**src/rtl/vm_pkg.sv**
```systemverilog
// Shared types and helpers for the multi-item vending controller.
// State encoding, coin weights and the price-table slice function.
package vm_pkg;

  typedef enum logic [1:0] {
    IDLE   = 2'd0,
    PAY    = 2'd1,
    VEND   = 2'd2,
    CHANGE = 2'd3
  } state_t;

  localparam int COIN_10_UNITS = 1;
  localparam int COIN_50_UNITS = 5;

  localparam int TABLE_MAX_W = 256;
  localparam int PRICE_MAX_W = 16;

  // Entry idx of a packed table whose entries are w bits wide (w <= PRICE_MAX_W).
  function automatic logic [PRICE_MAX_W-1:0] price_slice(
    input logic [TABLE_MAX_W-1:0] tbl,
    input int                     idx,
    input int                     w
  );
    logic [TABLE_MAX_W-1:0] shifted;
    logic [PRICE_MAX_W-1:0] mask;
    shifted = tbl >> (idx * w);
    mask    = (PRICE_MAX_W'(1) << w) - PRICE_MAX_W'(1);
    return shifted[PRICE_MAX_W-1:0] & mask;
  endfunction

endpackage

```
**src/rtl/vm_stock_bank.sv**
```systemverilog
// Per-item stock counters: reload-all, decrement-one, sold-out flags.
// Counters update one edge after load/dec; sold_out is combinational from the counters.
module vm_stock_bank
  import vm_pkg::*;
#(
  parameter int N_ITEMS    = 4,
  parameter int STOCK_W    = 4,
  parameter int INIT_STOCK = 5
) (
  input  logic                       clk,
  input  logic                       reset,
  input  logic                       load,
  input  logic                       dec,
  input  logic [$clog2(N_ITEMS)-1:0] dec_idx,
  output logic [N_ITEMS-1:0]         sold_out
);

  logic [STOCK_W-1:0] stock [N_ITEMS];

  always_ff @(posedge clk or posedge reset) begin
    if (reset) begin
      for (int i = 0; i < N_ITEMS; i++) stock[i] <= STOCK_W'(INIT_STOCK);
    end else if (load) begin
      for (int i = 0; i < N_ITEMS; i++) stock[i] <= STOCK_W'(INIT_STOCK);
    end else if (dec && stock[dec_idx] != '0) begin
      stock[dec_idx] <= stock[dec_idx] - STOCK_W'(1);
    end
  end

  always_comb begin
    sold_out = '0;
    for (int i = 0; i < N_ITEMS; i++) sold_out[i] = (stock[i] == '0);
  end

endmodule

```
**src/rtl/vending_machine_multi.sv**
```systemverilog
// N-item vending controller: coin credit, price table, stock, cancel/refund, serial change.
// Coin edge reaching the price releases the item next cycle; change is one unit per cycle.
module vending_machine_multi
  import vm_pkg::*;
#(
  parameter int                           N_ITEMS     = 4,
  parameter int                           PRICE_W     = 4,
  parameter logic [N_ITEMS*PRICE_W-1:0]   PRICE_TABLE = 16'h4321,
  parameter int                           CREDIT_W    = 8,
  parameter int                           STOCK_W     = 4,
  parameter int                           INIT_STOCK  = 5
) (
  input  logic                       clk,
  input  logic                       reset,
  input  logic [$clog2(N_ITEMS)-1:0] item,
  input  logic                       sel,
  input  logic                       dollar_10,
  input  logic                       dollar_50,
  input  logic                       cancel,
  input  logic                       restock,
  output logic [PRICE_W-1:0]         price,
  output logic [CREDIT_W-1:0]        credit,
  output logic [N_ITEMS-1:0]         item_rels,
  output logic                       change_return,
  output logic                       coin_reject,
  output logic                       sel_reject,
  output logic [N_ITEMS-1:0]         sold_out
);

  localparam int IDX_W = $clog2(N_ITEMS);
  localparam int LUT_N = 1 << IDX_W;
  localparam logic [TABLE_MAX_W-1:0] TABLE_EXT = TABLE_MAX_W'(PRICE_TABLE);

  state_t               state;
  logic [IDX_W-1:0]     latched;
  logic [PRICE_W-1:0]   price_lut [LUT_N];
  logic [LUT_N-1:0]     blocked;
  logic [2:0]           units;
  logic [CREDIT_W:0]    sum;
  logic                 coin_in;
  logic                 coin_fits;
  logic [CREDIT_W-1:0]  credit_upd;
  logic [CREDIT_W-1:0]  vend_credit;
  logic                 sel_ok;
  logic                 sel_bad;
  logic [IDX_W-1:0]     pay_item;
  logic [PRICE_W-1:0]   pay_price;
  logic                 restock_load;
  logic                 vend_dec;

  for (genvar i = 0; i < LUT_N; i++) begin : g_price
    assign price_lut[i] = PRICE_W'(price_slice(TABLE_EXT, i, PRICE_W));
  end

  always_comb begin
    units      = (dollar_10 ? 3'(COIN_10_UNITS) : 3'd0)
               + (dollar_50 ? 3'(COIN_50_UNITS) : 3'd0);
    coin_in    = dollar_10 | dollar_50;
    sum        = {1'b0, credit} + (CREDIT_W + 1)'(units);
    coin_fits  = !sum[CREDIT_W];
    credit_upd = coin_fits ? sum[CREDIT_W-1:0] : credit;

    // Indices past N_ITEMS behave as permanently sold out.
    blocked              = '1;
    blocked[N_ITEMS-1:0] = sold_out;
    sel_ok     = sel && !blocked[item];
    sel_bad    = sel && blocked[item];

    pay_item    = sel_ok ? item : latched;
    pay_price   = price_lut[pay_item];
    vend_credit = credit - CREDIT_W'(price_lut[latched]);
  end

  assign restock_load = (state == IDLE) && restock;
  assign vend_dec     = (state == VEND);

  vm_stock_bank #(
    .N_ITEMS    (N_ITEMS),
    .STOCK_W    (STOCK_W),
    .INIT_STOCK (INIT_STOCK)
  ) u_stock (
    .clk      (clk),
    .reset    (reset),
    .load     (restock_load),
    .dec      (vend_dec),
    .dec_idx  (latched),
    .sold_out (sold_out)
  );

  always_ff @(posedge clk or posedge reset) begin
    if (reset) begin
      state         <= IDLE;
      credit        <= '0;
      latched       <= '0;
      price         <= '0;
      item_rels     <= '0;
      change_return <= 1'b0;
      coin_reject   <= 1'b0;
      sel_reject    <= 1'b0;
    end else begin
      item_rels     <= '0;
      change_return <= 1'b0;
      coin_reject   <= 1'b0;
      sel_reject    <= 1'b0;
      case (state)
        IDLE: begin
          credit      <= credit_upd;
          coin_reject <= coin_in && !coin_fits;
          if (!restock && sel) begin
            if (sel_ok) begin
              latched <= item;
              price   <= price_lut[item];
              state   <= PAY;
            end else begin
              sel_reject <= 1'b1;
            end
          end
        end
        PAY: begin
          if (cancel) begin
            coin_reject <= coin_in;
            price       <= '0;
            if (credit != '0) begin
              state         <= CHANGE;
              change_return <= 1'b1;
            end else begin
              state <= IDLE;
            end
          end else begin
            credit      <= credit_upd;
            coin_reject <= coin_in && !coin_fits;
            sel_reject  <= sel_bad;
            latched     <= pay_item;
            price       <= pay_price;
            if (credit_upd >= CREDIT_W'(pay_price)) begin
              state     <= VEND;
              item_rels <= N_ITEMS'(1) << pay_item;
            end
          end
        end
        VEND: begin
          coin_reject <= coin_in;
          credit      <= vend_credit;
          price       <= '0;
          if (vend_credit != '0) begin
            state         <= CHANGE;
            change_return <= 1'b1;
          end else begin
            state <= IDLE;
          end
        end
        CHANGE: begin
          coin_reject <= coin_in;
          if (credit <= CREDIT_W'(1)) begin
            credit <= '0;
            state  <= IDLE;
          end else begin
            credit        <= credit - CREDIT_W'(1);
            change_return <= 1'b1;
          end
        end
        default: state <= IDLE;
      endcase
    end
  end

endmodule

```
**config.mk**
```make
export PLATFORM = ihp-sg13g2
export DESIGN_NAME = vending_machine_multi
export DESIGN_NICKNAME = d
export VERILOG_FILES = /design/src/rtl/vm_pkg.sv /design/src/rtl/vm_stock_bank.sv /design/src/rtl/vending_machine_multi.sv
export SDC_FILE = /design/constraint.sdc
export NUM_CORES = 1
export LEC_CHECK = 0
export BUFFER_PORTS_ARGS = -buffer_cell sg13g2_buf_2
export CAP_MARGIN = 20
export CELL_PAD_IN_SITES_DETAIL_PLACEMENT = 1
export CELL_PAD_IN_SITES_GLOBAL_PLACEMENT = 1
export CORE_MARGIN = 20
export CORE_UTILIZATION = 47
export DETAILED_ROUTE_END_ITERATION = 7
export PLACE_DENSITY_LB_ADDON = 0.1
export SLEW_MARGIN = 20
export SYNTH_ARGS = -nofsm -noshare
export SYNTH_HDL_FRONTEND = slang
export SYNTH_SLANG_ARGS = --single-unit
```
**constraint.sdc**
```tcl
create_clock -name clk -period 2 [get_ports clk]
set_clock_uncertainty 0.1 [all_clocks]
set_input_delay 0.2 -clock clk [delete_from_list [all_inputs] [get_ports clk]]
set_output_delay 0.2 -clock clk [all_outputs]
set_load 0.1 [all_outputs]
```
; ---- Word level (Yosys, flattened, before mapping)
; Index checks and enable logic that the tools add are counted.
[classes]
n_addsub = 5
order_cmp = 7
n_eq_ne = 8
n_shift = 1
muxes = 55
bitwise_logic = 4
n_reduce_logical = 24
[op_table]
columns = operator, count
row1 = $mux 4, 15
row2 = $bmux 4 s2, 4
row3 = $mux 16, 2
row4 = $pmux 8 s4, 1
row5 = $mux 8, 3
row6 = $mux 2, 10
row7 = $bwmux 16, 1
row8 = $logic_not 4->1, 4
row9 = $reduce_bool 8->1, 2
row10 = $pmux 4 s3, 1
row11 = $mux 1, 10
row12 = $add 8x3->9, 1
row13 = $ge 3x3->1 const B, 3
row14 = $not 2->3, 3
row15 = $demux 4 s2, 1
row16 = $ge 8x4->1, 1
row17 = $le 8x1->1 const B, 1
row18 = $pmux 2 s4, 1
row19 = $sub 8x1->8 const B, 1
row20 = $sub 8x4->8, 1
row21 = $logic_and 1x1->1, 7
row22 = $ne 2x2->1 const B, 3
row23 = $pmux 1 s3, 2
row24 = $reduce_and 3->1, 2
row25 = 21 further kinds, 24
[word_totals]
ff_bits = 39
input_bits = 9
output_inout_bits = 23
wordCells = 116

; ---- Depth between registers and ports, before layout
; Gate-level depths: netlist (run 1).
[logic_depth]
word_depth = 14
ltp_mapped = 9
depth_no_buf = 7

; ---- By module
; Synthesis (run 1) repeated with hierarchy kept, for this count alone.
[unflattened]
cells_unflattened = 325
area_unflattened_um2 = 4816.9
[by_module_without_submodules]
columns = mod, instances, cells_per_inst, area_each_um2, seq_area_each_um2
row1 = vending_machine_multi, 1, 231, 3131.4, 1077.8
row2 = vm_stock_bank, 1, 94, 1685.6, 783.8

; ---- Worst setup path before layout (run 1)
; OpenSTA, ideal clock, no wires.
[synth_path]
path_kind = register to register
from = reg credit[0]
to = reg state[1]
setup_time_ns = 0.121
t_arrival_ns = 1.539
required_time_ns = 1.779
setup_slack_ns = 0.240
path_stages_with_launch = 10
path_buffers = 2
synth_period_minus_slack_ns = 1.760
cell_sequence = dfrbpq_1 -> buf_8 -> and4_1 -> a221oi_1 -> buf_4 -> o21ai_1 -> xnor2_1 -> a21oi_1 -> nor3_2 -> nor2b_1
[synth_between]
elab_chain_len = 5
elab_cells_between_ends = 14
cone_classes = add/sub: 2 / order compare: 2 / eq/ne: 2 / mux: 5 / reduce/logical: 3
[synth_rtl]
columns = item, line_no
row1 = "start, declared", vending_machine_multi.sv:22  ; output logic [CREDIT_W-1:0] credit,
row2 = "start signal, assigned", vending_machine_multi.sv:107  ; credit <= credit_upd;
row3 = "start signal, assigned", vending_machine_multi.sv:130  ; credit <= credit_upd;
row4 = "start signal, assigned", vending_machine_multi.sv:143  ; credit <= vend_credit;
row5 = $add 8x3->9, vending_machine_multi.sv:59  ; sum = {1'b0, credit} + (CREDIT_W + 1)'(units);
row6 = $mux 8, vending_machine_multi.sv:61  ; credit_upd = coin_fits ? sum[CREDIT_W-1:0] : credit;
row7 = $ge 8x4->1, vending_machine_multi.sv:135  ; if (credit_upd >= CREDIT_W'(pay_price)) begin
row8 = $ne 3x3->1 (no source line), --
row9 = $reduce_and 4->1 (no source line), --
row10 = "end signal, assigned", vending_machine_multi.sv:136  ; state <= VEND;
row11 = "end signal, assigned", vending_machine_multi.sv:146  ; state <= CHANGE;
row12 = "end signal, assigned", vending_machine_multi.sv:149  ; state <= IDLE;
row13 = "end, declared", vending_machine_multi.sv:34  ; state_t state;
; Parallel ways exist; a longest one is shown, timed or not.
; A chain may end at the register's enable or synchronous reset.

; ---- Final worst setup path (run 1)
[layout_path]
from = reg credit[2]
to = reg state[1]
; The elaborated chain is that of the path after synthesis.

==> metrics.md, run 1 <==
| Metric | Value |
|---|---|
| Starting Density | `0.497` |
| Final setup vio count | `0` |
| Hold crit path type | `in2reg` |
| Share of layout cells above drive strength 1 | `0.109` |
| Seq cells post-synth | `38` |
| # hold bufs at CTS | `0` |
| Final-layout fill cell count | `745` |
| CTS buffer count | `9` |
| Post-CTS Setup Inserts | `0` |
| Synth top area share | `0.369` |
| Max-fanout violation count | `0` |
| Routability cong. | `between 0.4 and 0.5` |
| P_leak | `approximately 0.28 µW` |
| Req. time, crit path | `between 2000 and 2500 ps` |
| Clk buf depth | `2` |
| Final Hold Vio Count | `0` |
| Multi-input logic area | `between 0.002 and 0.003 mm²` |
| Port bufs | `30` |
| Cts repair resizes | `0` |
| Max-slew headroom | `0.829` |
| RSZ-0062 raised after global routing | `false` |
| GR Overflow Total | `0` |
| Ys Warns | `1` |
| Setup TNS | `0 ps` |
| H-tree depth | `3` |
| VDD IR-drop max | `7.73 mV` |
| Power Density | `between 700 and 800 mW/mm²` |
| Maximum clock frequency | `599 MHz` |
| Area Growth Syn to Fin | `6.66%` |
| Netlist cell types | `34` |
| Die area | `~0.021 mm²` |
| Clock root cell | `buf_4` |
| Vias | `about 2.6k` |
| Final net count | `roughly 410` |
| DRT Pass-1 Iters | `4` |
| Tap Cells | `0` |
| Tmin final | `1670 ps` |
| Hold WS | `approximately 93 ps` |
| Critical Path AT | `approximately 1700 ps` |
| R2R Setup Slk | `approximately 330 ps` |
| Synth area leader | `dfrbpq_1` |
| DRC | `0` |
| Vias in the first global route | `~2.8k` |
| Reg clk slew, reported paths | `roughly 50 ps` |
| Critical Path Sink Type | `register` |
| Syn Nets | `approximately 370` |
| Crit path launch type | `register` |
| DRT antenna net count | `0` |
| RR Endpoint | `state[1]` |
| Worst Setup EP | `state[1]` |
| Synth Instances | `about 360` |
| Max cap viols | `0` |
| CTS tree | `done` |
| Initial antenna violation count | `0` |
| Drt first-iter violations | `approximately 140` |
| Worst slew pin tran | `428 ps` |
| Syn Area/Cell | `14.1 µm²` |
| FF-to-FF Start | `credit[2]` |
| Final period utilization | `0.834` |
| First-pass GRT wire length | `between 15000 and 20000 µm` |
| Crit path kind | `reg2reg` |
| Via/cell ratio | `between 6 and 7` |
| Die X | `about 140 µm` |
| Post-DR wirelength/cell | `27.7 µm` |
| Total Wirelength | `approximately 11000 µm` |
| Most frequent cell after synthesis | `nand2_1` |
| Rows | `26` |
| Synthesized cell area | `roughly 0.005 mm²` |
| Die Ht | `144 µm` |
| Synth top area cells | `dfrbpq_1 37%, nand2_1 7.6%, o21ai_1 6.7%` |
| Worst Setup SP | `credit[2]` |
| Sequential share of the synthesized area | `0.369` |
| Worst skew pair latency | `around 230 ps` |
| Antenna cells | `0` |
| Prevailing post-synth register cell | `dfrbpq_1` |
| I/O pin count | `32` |
| Outcome | `complete, no violations` |
| Hold_sp | `sel` |
| Max FO, Critical Path | `6` |
| Final HPWL DP | `about 9000 µm` |
| Most frequent cells after synthesis | `53 x nand2_1, 38 x dfrbpq_1, 37 x o21ai_1` |
| Largest net degree at the start of global routing | `9` |
| Reg2reg path depth | `7` |
| Clock Sinks | `38` |
| Total Routing Usage GR | `0.0762` |
| Reg area | `0.00186 mm²` |
| CORE AREA | `0.0101 mm²` |
| Slew Viols, Final | `0` |
how the worst min path moves through the flow:
stage	to	slack, ps	depth (start not counted)
global route	sel_reject	80	2
detailed placement	price[0]	180	2
global placement	price[0]	180	2
finish	sel_reject	90	2
CTS	sel_reject	80	2
floorplan	u_stock.stock[10]	180	2
worst max-delay path, stage by stage (launching register included):
cell and delay, ps:
dfrbpq_1 230, a21o_1 130, a221oi_1 360, o21ai_1 230, nor3_1 200, nor4_1 100, nor3_2 90, nor2b_1 110
cells in the final DEF (no fill, tap or decap), drive strengths merged, types with 8 or more instances in the layout:
cell / netlist / layout
a21oi: 24 / 24
nand3: 13 / 13
nand2: 53 / 53
dfrbpq: 38 / 38
o21ai: 37 / 37
buf: 20 / 65
nor2: 29 / 29
and2: 10 / 10
nor4: 8 / 8
nor3: 10 / 10
nor2b: 16 / 16
nand2b: 13 / 13
and3: 8 / 8
xnor2: 8 / 8
a22oi: 9 / 9
inv: 19 / 21
where the power goes:
part           total (µW)  switching, µW  internal [µW]
clock network         354            185            168
logic                2110           1410            701
registers            1620            179           1440
total                4080           1770           2310
sequential cells by signal (all words and copies together) (netlist names):
register	count
credit	8
item_rels	4
sel_reject	1
latched	2
change_return	1
u_stock.stock	16
coin_reject	1
price	3
state	2
layout make-up:
cell class                      count  share of cell area
Tie cell                            1             0.00135
Clock inverter                      2             0.00203
Inverter                           19              0.0192
Timing Repair Buffer               56              0.0861
Sequential cell                    38               0.346
Clock buffer                        9              0.0243
Multi-Input combinational cell    279               0.521
per-layer routing:
metal   track usage  vias up  wire length [µm]
Metal1            -     1353                 -
Metal4            0        0               166
Metal5            0        -                 0
Metal2        0.172     1220              5460
Metal3        0.136       32              5570
kinds of logic (layout without fill, tap and decap cells):
| group | Yosys count | after routing | share of synthesized area |
|---|---|---|---|
| AO/OA/AOI/OAI | 81 | 81 | 0.159 |
| buffers and inverters | 39 | 86 | 0.0738 |
| XOR/XNOR | 11 | 11 | 0.0317 |
| other | 1 | 1 | 0.00144 |
| flip-flops | 38 | 38 | 0.369 |
| AND/OR/NAND/NOR | 176 | 176 | 0.309 |
| multiplexers | 11 | 11 | 0.0555 |
through the flow:
stage          total power (µW)  cells  worst slack, ps   util  cell area, µm²
6_report                   4080    404              332  0.530            5370
5_1_grt                    4330    404              181  0.530            5370
4_1_cts                    4090    404              339  0.530            5370
3_5_place_dp               3720    393              313  0.516            5230
3_3_place_gp               3680    393              391  0.516            5230
2_1_floorplan              3310    357              240      -            5040
No activity file was read; power rests on OpenSTA's default activity.
==> inputs of run 2 (changes only) <==
--- a/config.mk
+++ b/config.mk
@@ -5,12 +5,13 @@
 export SDC_FILE = /design/constraint.sdc
 export NUM_CORES = 1
 export LEC_CHECK = 0
+export ABC_AREA = 1
 export BUFFER_PORTS_ARGS = -buffer_cell sg13g2_buf_2
 export CAP_MARGIN = 20
 export CELL_PAD_IN_SITES_DETAIL_PLACEMENT = 1
 export CELL_PAD_IN_SITES_GLOBAL_PLACEMENT = 1
 export CORE_MARGIN = 20
-export CORE_UTILIZATION = 47
+export CORE_UTILIZATION = 41
 export DETAILED_ROUTE_END_ITERATION = 7
 export PLACE_DENSITY_LB_ADDON = 0.1
 export SLEW_MARGIN = 20
==> constraint.sdc (replaced) <==
create_clock -name clk -period 1.35 [get_ports clk]
set_clock_uncertainty 0.1 [all_clocks]
set_input_delay 0.135 -clock clk [delete_from_list [all_inputs] [get_ports clk]]
set_output_delay 0.135 -clock clk [all_outputs]
set_load 0.1 [all_outputs]
==> metrics.md, run 2 <==
| Metric | Value |
|---|---|
| Outcome | `finished with violations` |
| Violated checks | `setup timing` |
| Crit path launch type | `register` |
| DRC | `0 (unchanged)` |
| Critical Path AT | `1930 ps (+250 ps)` |
| Final HPWL DP | `10700 µm (+20%)` |
| Syn Area/Cell | `12.6 µm² (-11%)` |
| P_leak | `0.181 µW (-35%)` |
| Worst Setup EP | `u_stock.stock[4]` |
| DRT Pass-1 Iters | `4 (unchanged)` |
| Critical Path Sink Type | `register` |
| Largest net degree at the start of global routing | `9 (unchanged)` |
| Hold WS | `94.9 ps (+2.07 ps)` |
| Worst skew pair latency | `250 ps (+20 ps)` |
| Worst slew pin tran | `287 ps (-141 ps)` |
| Via/cell ratio | `6.36 (-1.4%)` |
| Setup TNS | `-13930 ps (-13930 ps)` |
| Crit path kind | `reg2reg` |
| Final setup vio count | `34 (+34)` |
| Max FO, Critical Path | `5 (-1)` |
| Max-slew headroom | `0.886 (+0.0564)` |
| PnR worst setup slack | `-572 ps (-904 ps)` |
| DRT antenna net count | `0 (unchanged)` |
| Synth top area cells | `dfrbpq_1 40%, nand2_1 11%, nor2_1 7.4%` |
| Final period utilization | `1.42 (+0.590)` |
| Final Hold Vio Count | `0 (unchanged)` |
| Clock Sinks | `38 (unchanged)` |
| I/O pin count | `32 (unchanged)` |
| Tap Cells | `0 (unchanged)` |
| Clock root cell | `buf_4` |
| Share of layout cells above drive strength 1 | `0.308 (+0.200)` |
| RR Endpoint | `u_stock.stock[4]` |
| CORE AREA | `0.0109 mm² (+7.2%)` |
| Prevailing post-synth register cell | `dfrbpq_1` |
| Max cap viols | `0 (unchanged)` |
| Vias in the first global route | `3737 (+34%)` |
| Slew Viols, Final | `0 (unchanged)` |
| Syn Nets | `383 (+4.6%)` |
| Synth top area share | `0.396 (+0.0262)` |
| Synth area leader | `dfrbpq_1` |
| RSZ-0062 raised after global routing | `true` |
| Most frequent cells in the layout | `202 x buf_1, 55 x buf_2, 42 x nand2_2, 42 x inv_1, 41 x nand2_1` |
| Initial antenna violation count | `0 (unchanged)` |
| Leading cell type in the layout, fill and taps excluded | `buf_1` |
| Die Ht | `147 µm (+2.5%)` |
| Reg clk slew, reported paths | `50 ps (about the same)` |
| Post-DR wirelength/cell | `31.0 µm (+12%)` |
| Most frequent cell after synthesis | `nand2_1` |
| VDD IR-drop max | `9.02 mV (+17%)` |
| Req. time, crit path | `1360 ps (-650 ps)` |
| Rows | `27 (+3.8%)` |
| Layout Utilization | `0.667 (+0.137)` |
| Antenna cells | `0 (unchanged)` |
| First-pass GRT wire length | `26700 µm (+53%)` |
| Final-layout fill cell count | `845 (+13%)` |
| Dpl ws | `-275 ps (-588 ps)` |
| Vias | `4080 (+57%)` |
| CTS buffer count | `9 (unchanged)` |
| Final net count | `646 (+56%)` |
| Routability cong. | `0.489 (+0.58%)` |
| Synthesized cell area | `0.00470 mm² (-6.6%)` |
| Die X | `147 µm (+2.5%)` |
| Port bufs | `30 (unchanged)` |
| CTS tree | `done` |
| Largest register FFs | `16 (unchanged)` |
| Worst Setup SP | `latched[1]` |
| Clk buf depth | `2 (unchanged)` |
| Power Density | `363 mW/mm² (-52%)` |
| Synth Instances | `374 (+4.8%)` |
| Tmin final | `1920 ps (+254 ps)` |
| Netlist cell types | `28 (-18%)` |
| R2R Setup Slk | `-570 ps (-900 ps)` |
| Maximum clock frequency | `520 MHz (-13%)` |
| Total Routing Usage GR | `0.110 (+0.0339)` |
| Max-fanout violation count | `0 (unchanged)` |
| Total Wirelength | `19900 µm (+78%)` |
| Most flops, register | `u_stock.stock` |
| Hold crit path type | `in2reg` |
| Most frequent cells after synthesis | `74 x nand2_1, 59 x inv_1, 48 x nor2_1` |
| GR Overflow Total | `0 (unchanged)` |
| Area Growth Syn to Fin | `54.3%` |
| Drt first-iter violations | `452 (+230%)` |
| H-tree depth | `3 (unchanged)` |
| Sequential share of the synthesized area | `0.396 (+0.0262)` |
| Biggest registers after layout | `u_stock.stock: 16 flops, credit: 8 flops, item_rels: 4 flops` |
| Die area | `0.0216 mm² (+5.1%)` |
| Seq cells post-synth | `38 (unchanged)` |
| Ys Warns | `1 (unchanged)` |
| FF-to-FF Start | `latched[1]` |
| Starting Density | `0.433 (-0.0642)` |
| Reg2reg path depth | `16 (+9)` |
[run 2: layer usage]
layer / GRT usage / up-vias / routed length [µm]
Metal5: 0 / - / 4
Metal4: 0.00321 / 2 / 1850
Metal3: 0.160 / 292 / 7870
Metal2: 0.294 / 2005 / 10200
Metal1: - / 1781 / -
[run 2: area by class of cell]
class / count / area [µm²] / share of cell area
timing repair buffer: 256 / 2010 / 0.277
sequential: 38 / 1890 / 0.260
tie: 1 / 7.26 / 0.00100
clock inverter: 2 / 10.9 / 0.00150
multi-input combinational: 270 / 2790 / 0.385
inverter: 61 / 377 / 0.0520
clock buffer: 14 / 167 / 0.0230
[run 2: power by group]
group / switching [µW] / internal [µW]
combinational: 346 / 168
sequential: 13.8 / 1470
clock: 348 / 292
[run 2: logic make-up after synthesis]
kind of cell    after synthesis  synth area share
compound gates               70             0.148
xor+xnor                     15            0.0463
buf+inv                      65            0.0814
flops                        38             0.396
mux                           1           0.00386
other cells                   1           0.00154
simple gates                184             0.324
[run 2: metrics by stage]
stage,power [µW],std cells,area (µm²)
6_report,2640,642,7260
3_3_place_gp,1890,557,6210
3_5_place_dp,1900,557,6210
4_1_cts,2540,625,6990
2_1_floorplan,1750,374,4810
5_1_grt,2710,642,7260
[run 2: repair_timing]
item,in CTS,in global routing
endpoints found under the setup margin,34,36
pin swaps,45,38
gates resized for setup,55,41
setup buffers,57,25
hold buffers,0,0
[run 2: worst min path at each step]
| stage | start | to | cells after the start | slack, ps |
|---|---|---|---|---|
| after floorplan | sel | sel_reject | 2 | 120 |
| after global placement | price[2] | price[2] | 2 | 190 |
| after detailed placement | price[2] | price[2] | 2 | 190 |
| after CTS | sel | sel_reject | 4 | 80 |
| after global routing | sel | sel_reject | 4 | 90 |
| final | sel | sel_reject | 4 | 90 |
[run 2: critical path, stage by stage (launching register included)]
cell	delay (ps)
dfrbpq_2	240
inv_4	40
nand2_2	50
inv_2	50
a22oi_1	120
inv_1	90
a221oi_1	170
nand2_2	110
nor2_2	80
inv_2	40
o21ai_1	170
buf_2	140
nor2_2	40
nor2_2	110
buf_1	110
nand2_1	60
o21ai_1	50
==> inputs of run 3 (changes only) <==
--- a/config.mk
+++ b/config.mk
@@ -5,14 +5,14 @@
 export SDC_FILE = /design/constraint.sdc
 export NUM_CORES = 1
 export LEC_CHECK = 0
-export ABC_AREA = 1
-export BUFFER_PORTS_ARGS = -buffer_cell sg13g2_buf_2
+export ABC_AREA = 0
 export CAP_MARGIN = 20
 export CELL_PAD_IN_SITES_DETAIL_PLACEMENT = 1
 export CELL_PAD_IN_SITES_GLOBAL_PLACEMENT = 1
 export CORE_MARGIN = 20
-export CORE_UTILIZATION = 41
+export CORE_UTILIZATION = 45
 export DETAILED_ROUTE_END_ITERATION = 7
+export DONT_BUFFER_PORTS = 1
 export PLACE_DENSITY_LB_ADDON = 0.1
 export SLEW_MARGIN = 20
 export SYNTH_ARGS = -nofsm -noshare
==> metrics.md, run 3 (synthesized netlist as in run 1, its figures left out) <==
| Metric | Value |
|---|---|
| Critical Path AT | `1430 ps (-500 ps)` |
| I/O pin count | `32 (unchanged)` |
| Die area | `0.0213 mm² (-1.8%)` |
| Drt first-iter violations | `238 (-47%)` |
| CORE AREA | `0.0108 mm² (-0.90%)` |
| Max-fanout violation count | `0 (unchanged)` |
| Outcome | `finished with violations` |
| Antenna cells | `0 (unchanged)` |
| Cell mode on critical path | `o21ai_1` |
| Reg2reg path depth | `9 (-7)` |
| Leading cell type in the layout, fill and taps excluded | `buf_1` |
| RSZ-0062 raised after global routing | `true` |
| Area after DPL | `0.00585 mm² (-5.8%)` |
| Max FO, Critical Path | `7 (+2)` |
| VDD IR-drop max | `12.3 mV (+37%)` |
| CTS buffer count | `9 (unchanged)` |
| Violated checks | `setup timing` |
| Clk buf depth | `2 (unchanged)` |
| Die Ht | `146 µm (-0.89%)` |
| Final-layout fill cell count | `789 (-6.6%)` |
| Biggest registers after layout | `u_stock.stock: 16 flops, credit: 8 flops, item_rels: 4 flops` |
| Final HPWL DP | `10400 µm (-2.5%)` |
| Clock root cell | `buf_4` |
| Maximum clock frequency | `715 MHz (+37%)` |
| Layout Utilization | `0.619 (-0.0486)` |
| Total Routing Usage GR | `0.0864 (-0.0237)` |
| CTS tree | `done` |
| Worst Setup SP | `credit[0]` |
| Largest register FFs | `16 (unchanged)` |
| Most frequent cells in the layout | `129 x buf_1, 43 x nand2_1, 37 x o21ai_1` |
| Final net count | `523 (-19%)` |
| First-pass GRT wire length | `20900 µm (-22%)` |
| Initial antenna violation count | `0 (unchanged)` |
| Vias | `3133 (-23%)` |
| Worst Setup EP | `state[1]` |
| FF-to-FF Start | `credit[0]` |
| Total Wirelength | `14100 µm (-29%)` |
| Final setup vio count | `17 (-50%)` |
| GR Overflow Total | `0 (unchanged)` |
| Share of layout cells above drive strength 1 | `0.232 (-0.0768)` |
| Critical Path Sink Type | `register` |
| Final period utilization | `1.04 (-0.388)` |
| Largest net degree at the start of global routing | `10 (+1)` |
| PnR worst setup slack | `-48.4 ps (+524 ps)` |
| Max cap viols | `0 (unchanged)` |
| H-tree depth | `3 (unchanged)` |
| Req. time, crit path | `1380 ps (+20 ps)` |
| Power Density | `1090 mW/mm² (+200%)` |
| Crit path kind | `reg2reg` |
| DRT antenna net count | `0 (unchanged)` |
| Rows | `27 (unchanged)` |
| Vias in the first global route | `3190 (-15%)` |
| DRT Pass-1 Iters | `4 (unchanged)` |
| Port bufs | `0 (-100%)` |
| Cell depth of the worst setup path | `9 (-7)` |
| Max-slew headroom | `0.821 (-0.0650)` |
| Area Growth Syn to Fin | `32.3%` |
| Tmin final | `1400 ps (-524 ps)` |
| Via/cell ratio | `6.05 (-4.8%)` |
| Worst slew pin tran | `450 ps (+163 ps)` |
| Slowest cell on crit path | `dfrbpq_2` |
| RR Endpoint | `state[1]` |
| R2R Setup Slk | `-50 ps (+520 ps)` |
| CP Buf/Inv Count | `2 (-4)` |
| Routability cong. | `0.487 (-0.49%)` |
| Die X | `146 µm (-0.89%)` |
| DRC | `0 (unchanged)` |
| Placed Cells | `460 (-17%)` |
| Worst skew pair latency | `240 ps (about the same)` |
| Overall power | `7250 µW (+180%)` |
| Post-DR wirelength/cell | `27.3 µm (-12%)` |
| CP Cell Sequence | `buf_8 > nor2b_2 > o21ai_1 > nand3_1 > a221oi_1 > o21ai_1 > buf_1 > nor2_1 > nor2b_1` |
| Post-route non-filler standard cell count | `518 (-19%)` |
| Final Hold Vio Count | `0 (unchanged)` |
| Hold crit path type | `in2reg` |
| Most flops, register | `u_stock.stock` |
| Crit path launch type | `register` |
| Tap Cells | `0 (unchanged)` |
| Slew Viols, Final | `0 (unchanged)` |
| Reg clk slew, reported paths | `50 ps (about the same)` |
| Worst path max stage delay | `210 ps (-30 ps)` |
| Hold_sp | `dollar_10` |
| Clock Sinks | `38 (unchanged)` |
| P_leak | `0.232 µW (+28%)` |
| Post-route cell area | `0.00667 mm² (-8.1%)` |
| CP top delay family | `compound AO/OA/AOI/OAI gates` |
| Setup TNS | `-446 ps (+13490 ps)` |
| Starting Density | `0.468 (+0.0349)` |
run 3: changes by cell type in the layout (fill, tap and decap cells not counted), sizes merged, moves of 12 or more:
cell,before,now
nand2,83,53
nor2,57,29
buf,270,177
o21ai,21,37
inv,63,21
nor2b,4,16
run 3: what timing repair did:
action / in CTS / in global routing
gates resized for setup: 22 / 50
hold endpoints to repair: 2 / 0
cloned: 0 / 0
endpoints found under the setup margin: 31 / 34
pin swaps: 21 / 43
setup buffers: 13 / 29
hold buffers: 2 / 0
run 3: how the worst min path moves through the flow:
| stage | endpoint | cells after the start |
|---|---|---|
| after floorplan | sel_reject | 1 |
| after global routing | coin_reject | 3 |
| final | coin_reject | 3 |
| after global placement | sel_reject | 1 |
| after detailed placement | sel_reject | 1 |
| after CTS | coin_reject | 3 |
run 3: final cells by class:
cell class                      instances  area (µm²)  share of cell area
Inverter                               19         105              0.0158
Clock buffer                           13         160              0.0239
Sequential cell                        38        1880               0.282
Multi-Input combinational cell        279        3040               0.456
Clock inverter                          2        10.9             0.00163
Timing Repair Buffer                  166        1460               0.220
Tie cell                                1        7.26             0.00109
run 3: routing by layer:
| layer | up-vias | global-route usage | routed length [µm] |
|---|---|---|---|
| Metal5 | - | 0 | 48 |
| Metal4 | 3 | 0 | 605 |
| Metal3 | 91 | 0.146 | 6510 |
| Metal2 | 1453 | 0.207 | 6970 |
| Metal1 | 1586 | - | - |
run 3: through the flow:
stage               setup slack, ps  hold slack, ps
global route                   -129            9.20
finish                        -48.4            9.46
detailed placement            -95.7             138
floorplan                      -202             125
CTS                           -24.2            12.3
global placement              -43.4             141
run 3: where the power goes:
part	total, µW	switching (µW)	internal (µW)
Clock	581	298	282
Sequential	2530	369	2160
Combinational	4140	2450	1700
Total	7250	3110	4140
run 3: tightest hold or removal path: cells and delay by family:
family	cells	cell delay [ps]
AND/OR/NAND/NOR	2	100
AO/OA/AOI/OAI	1	50
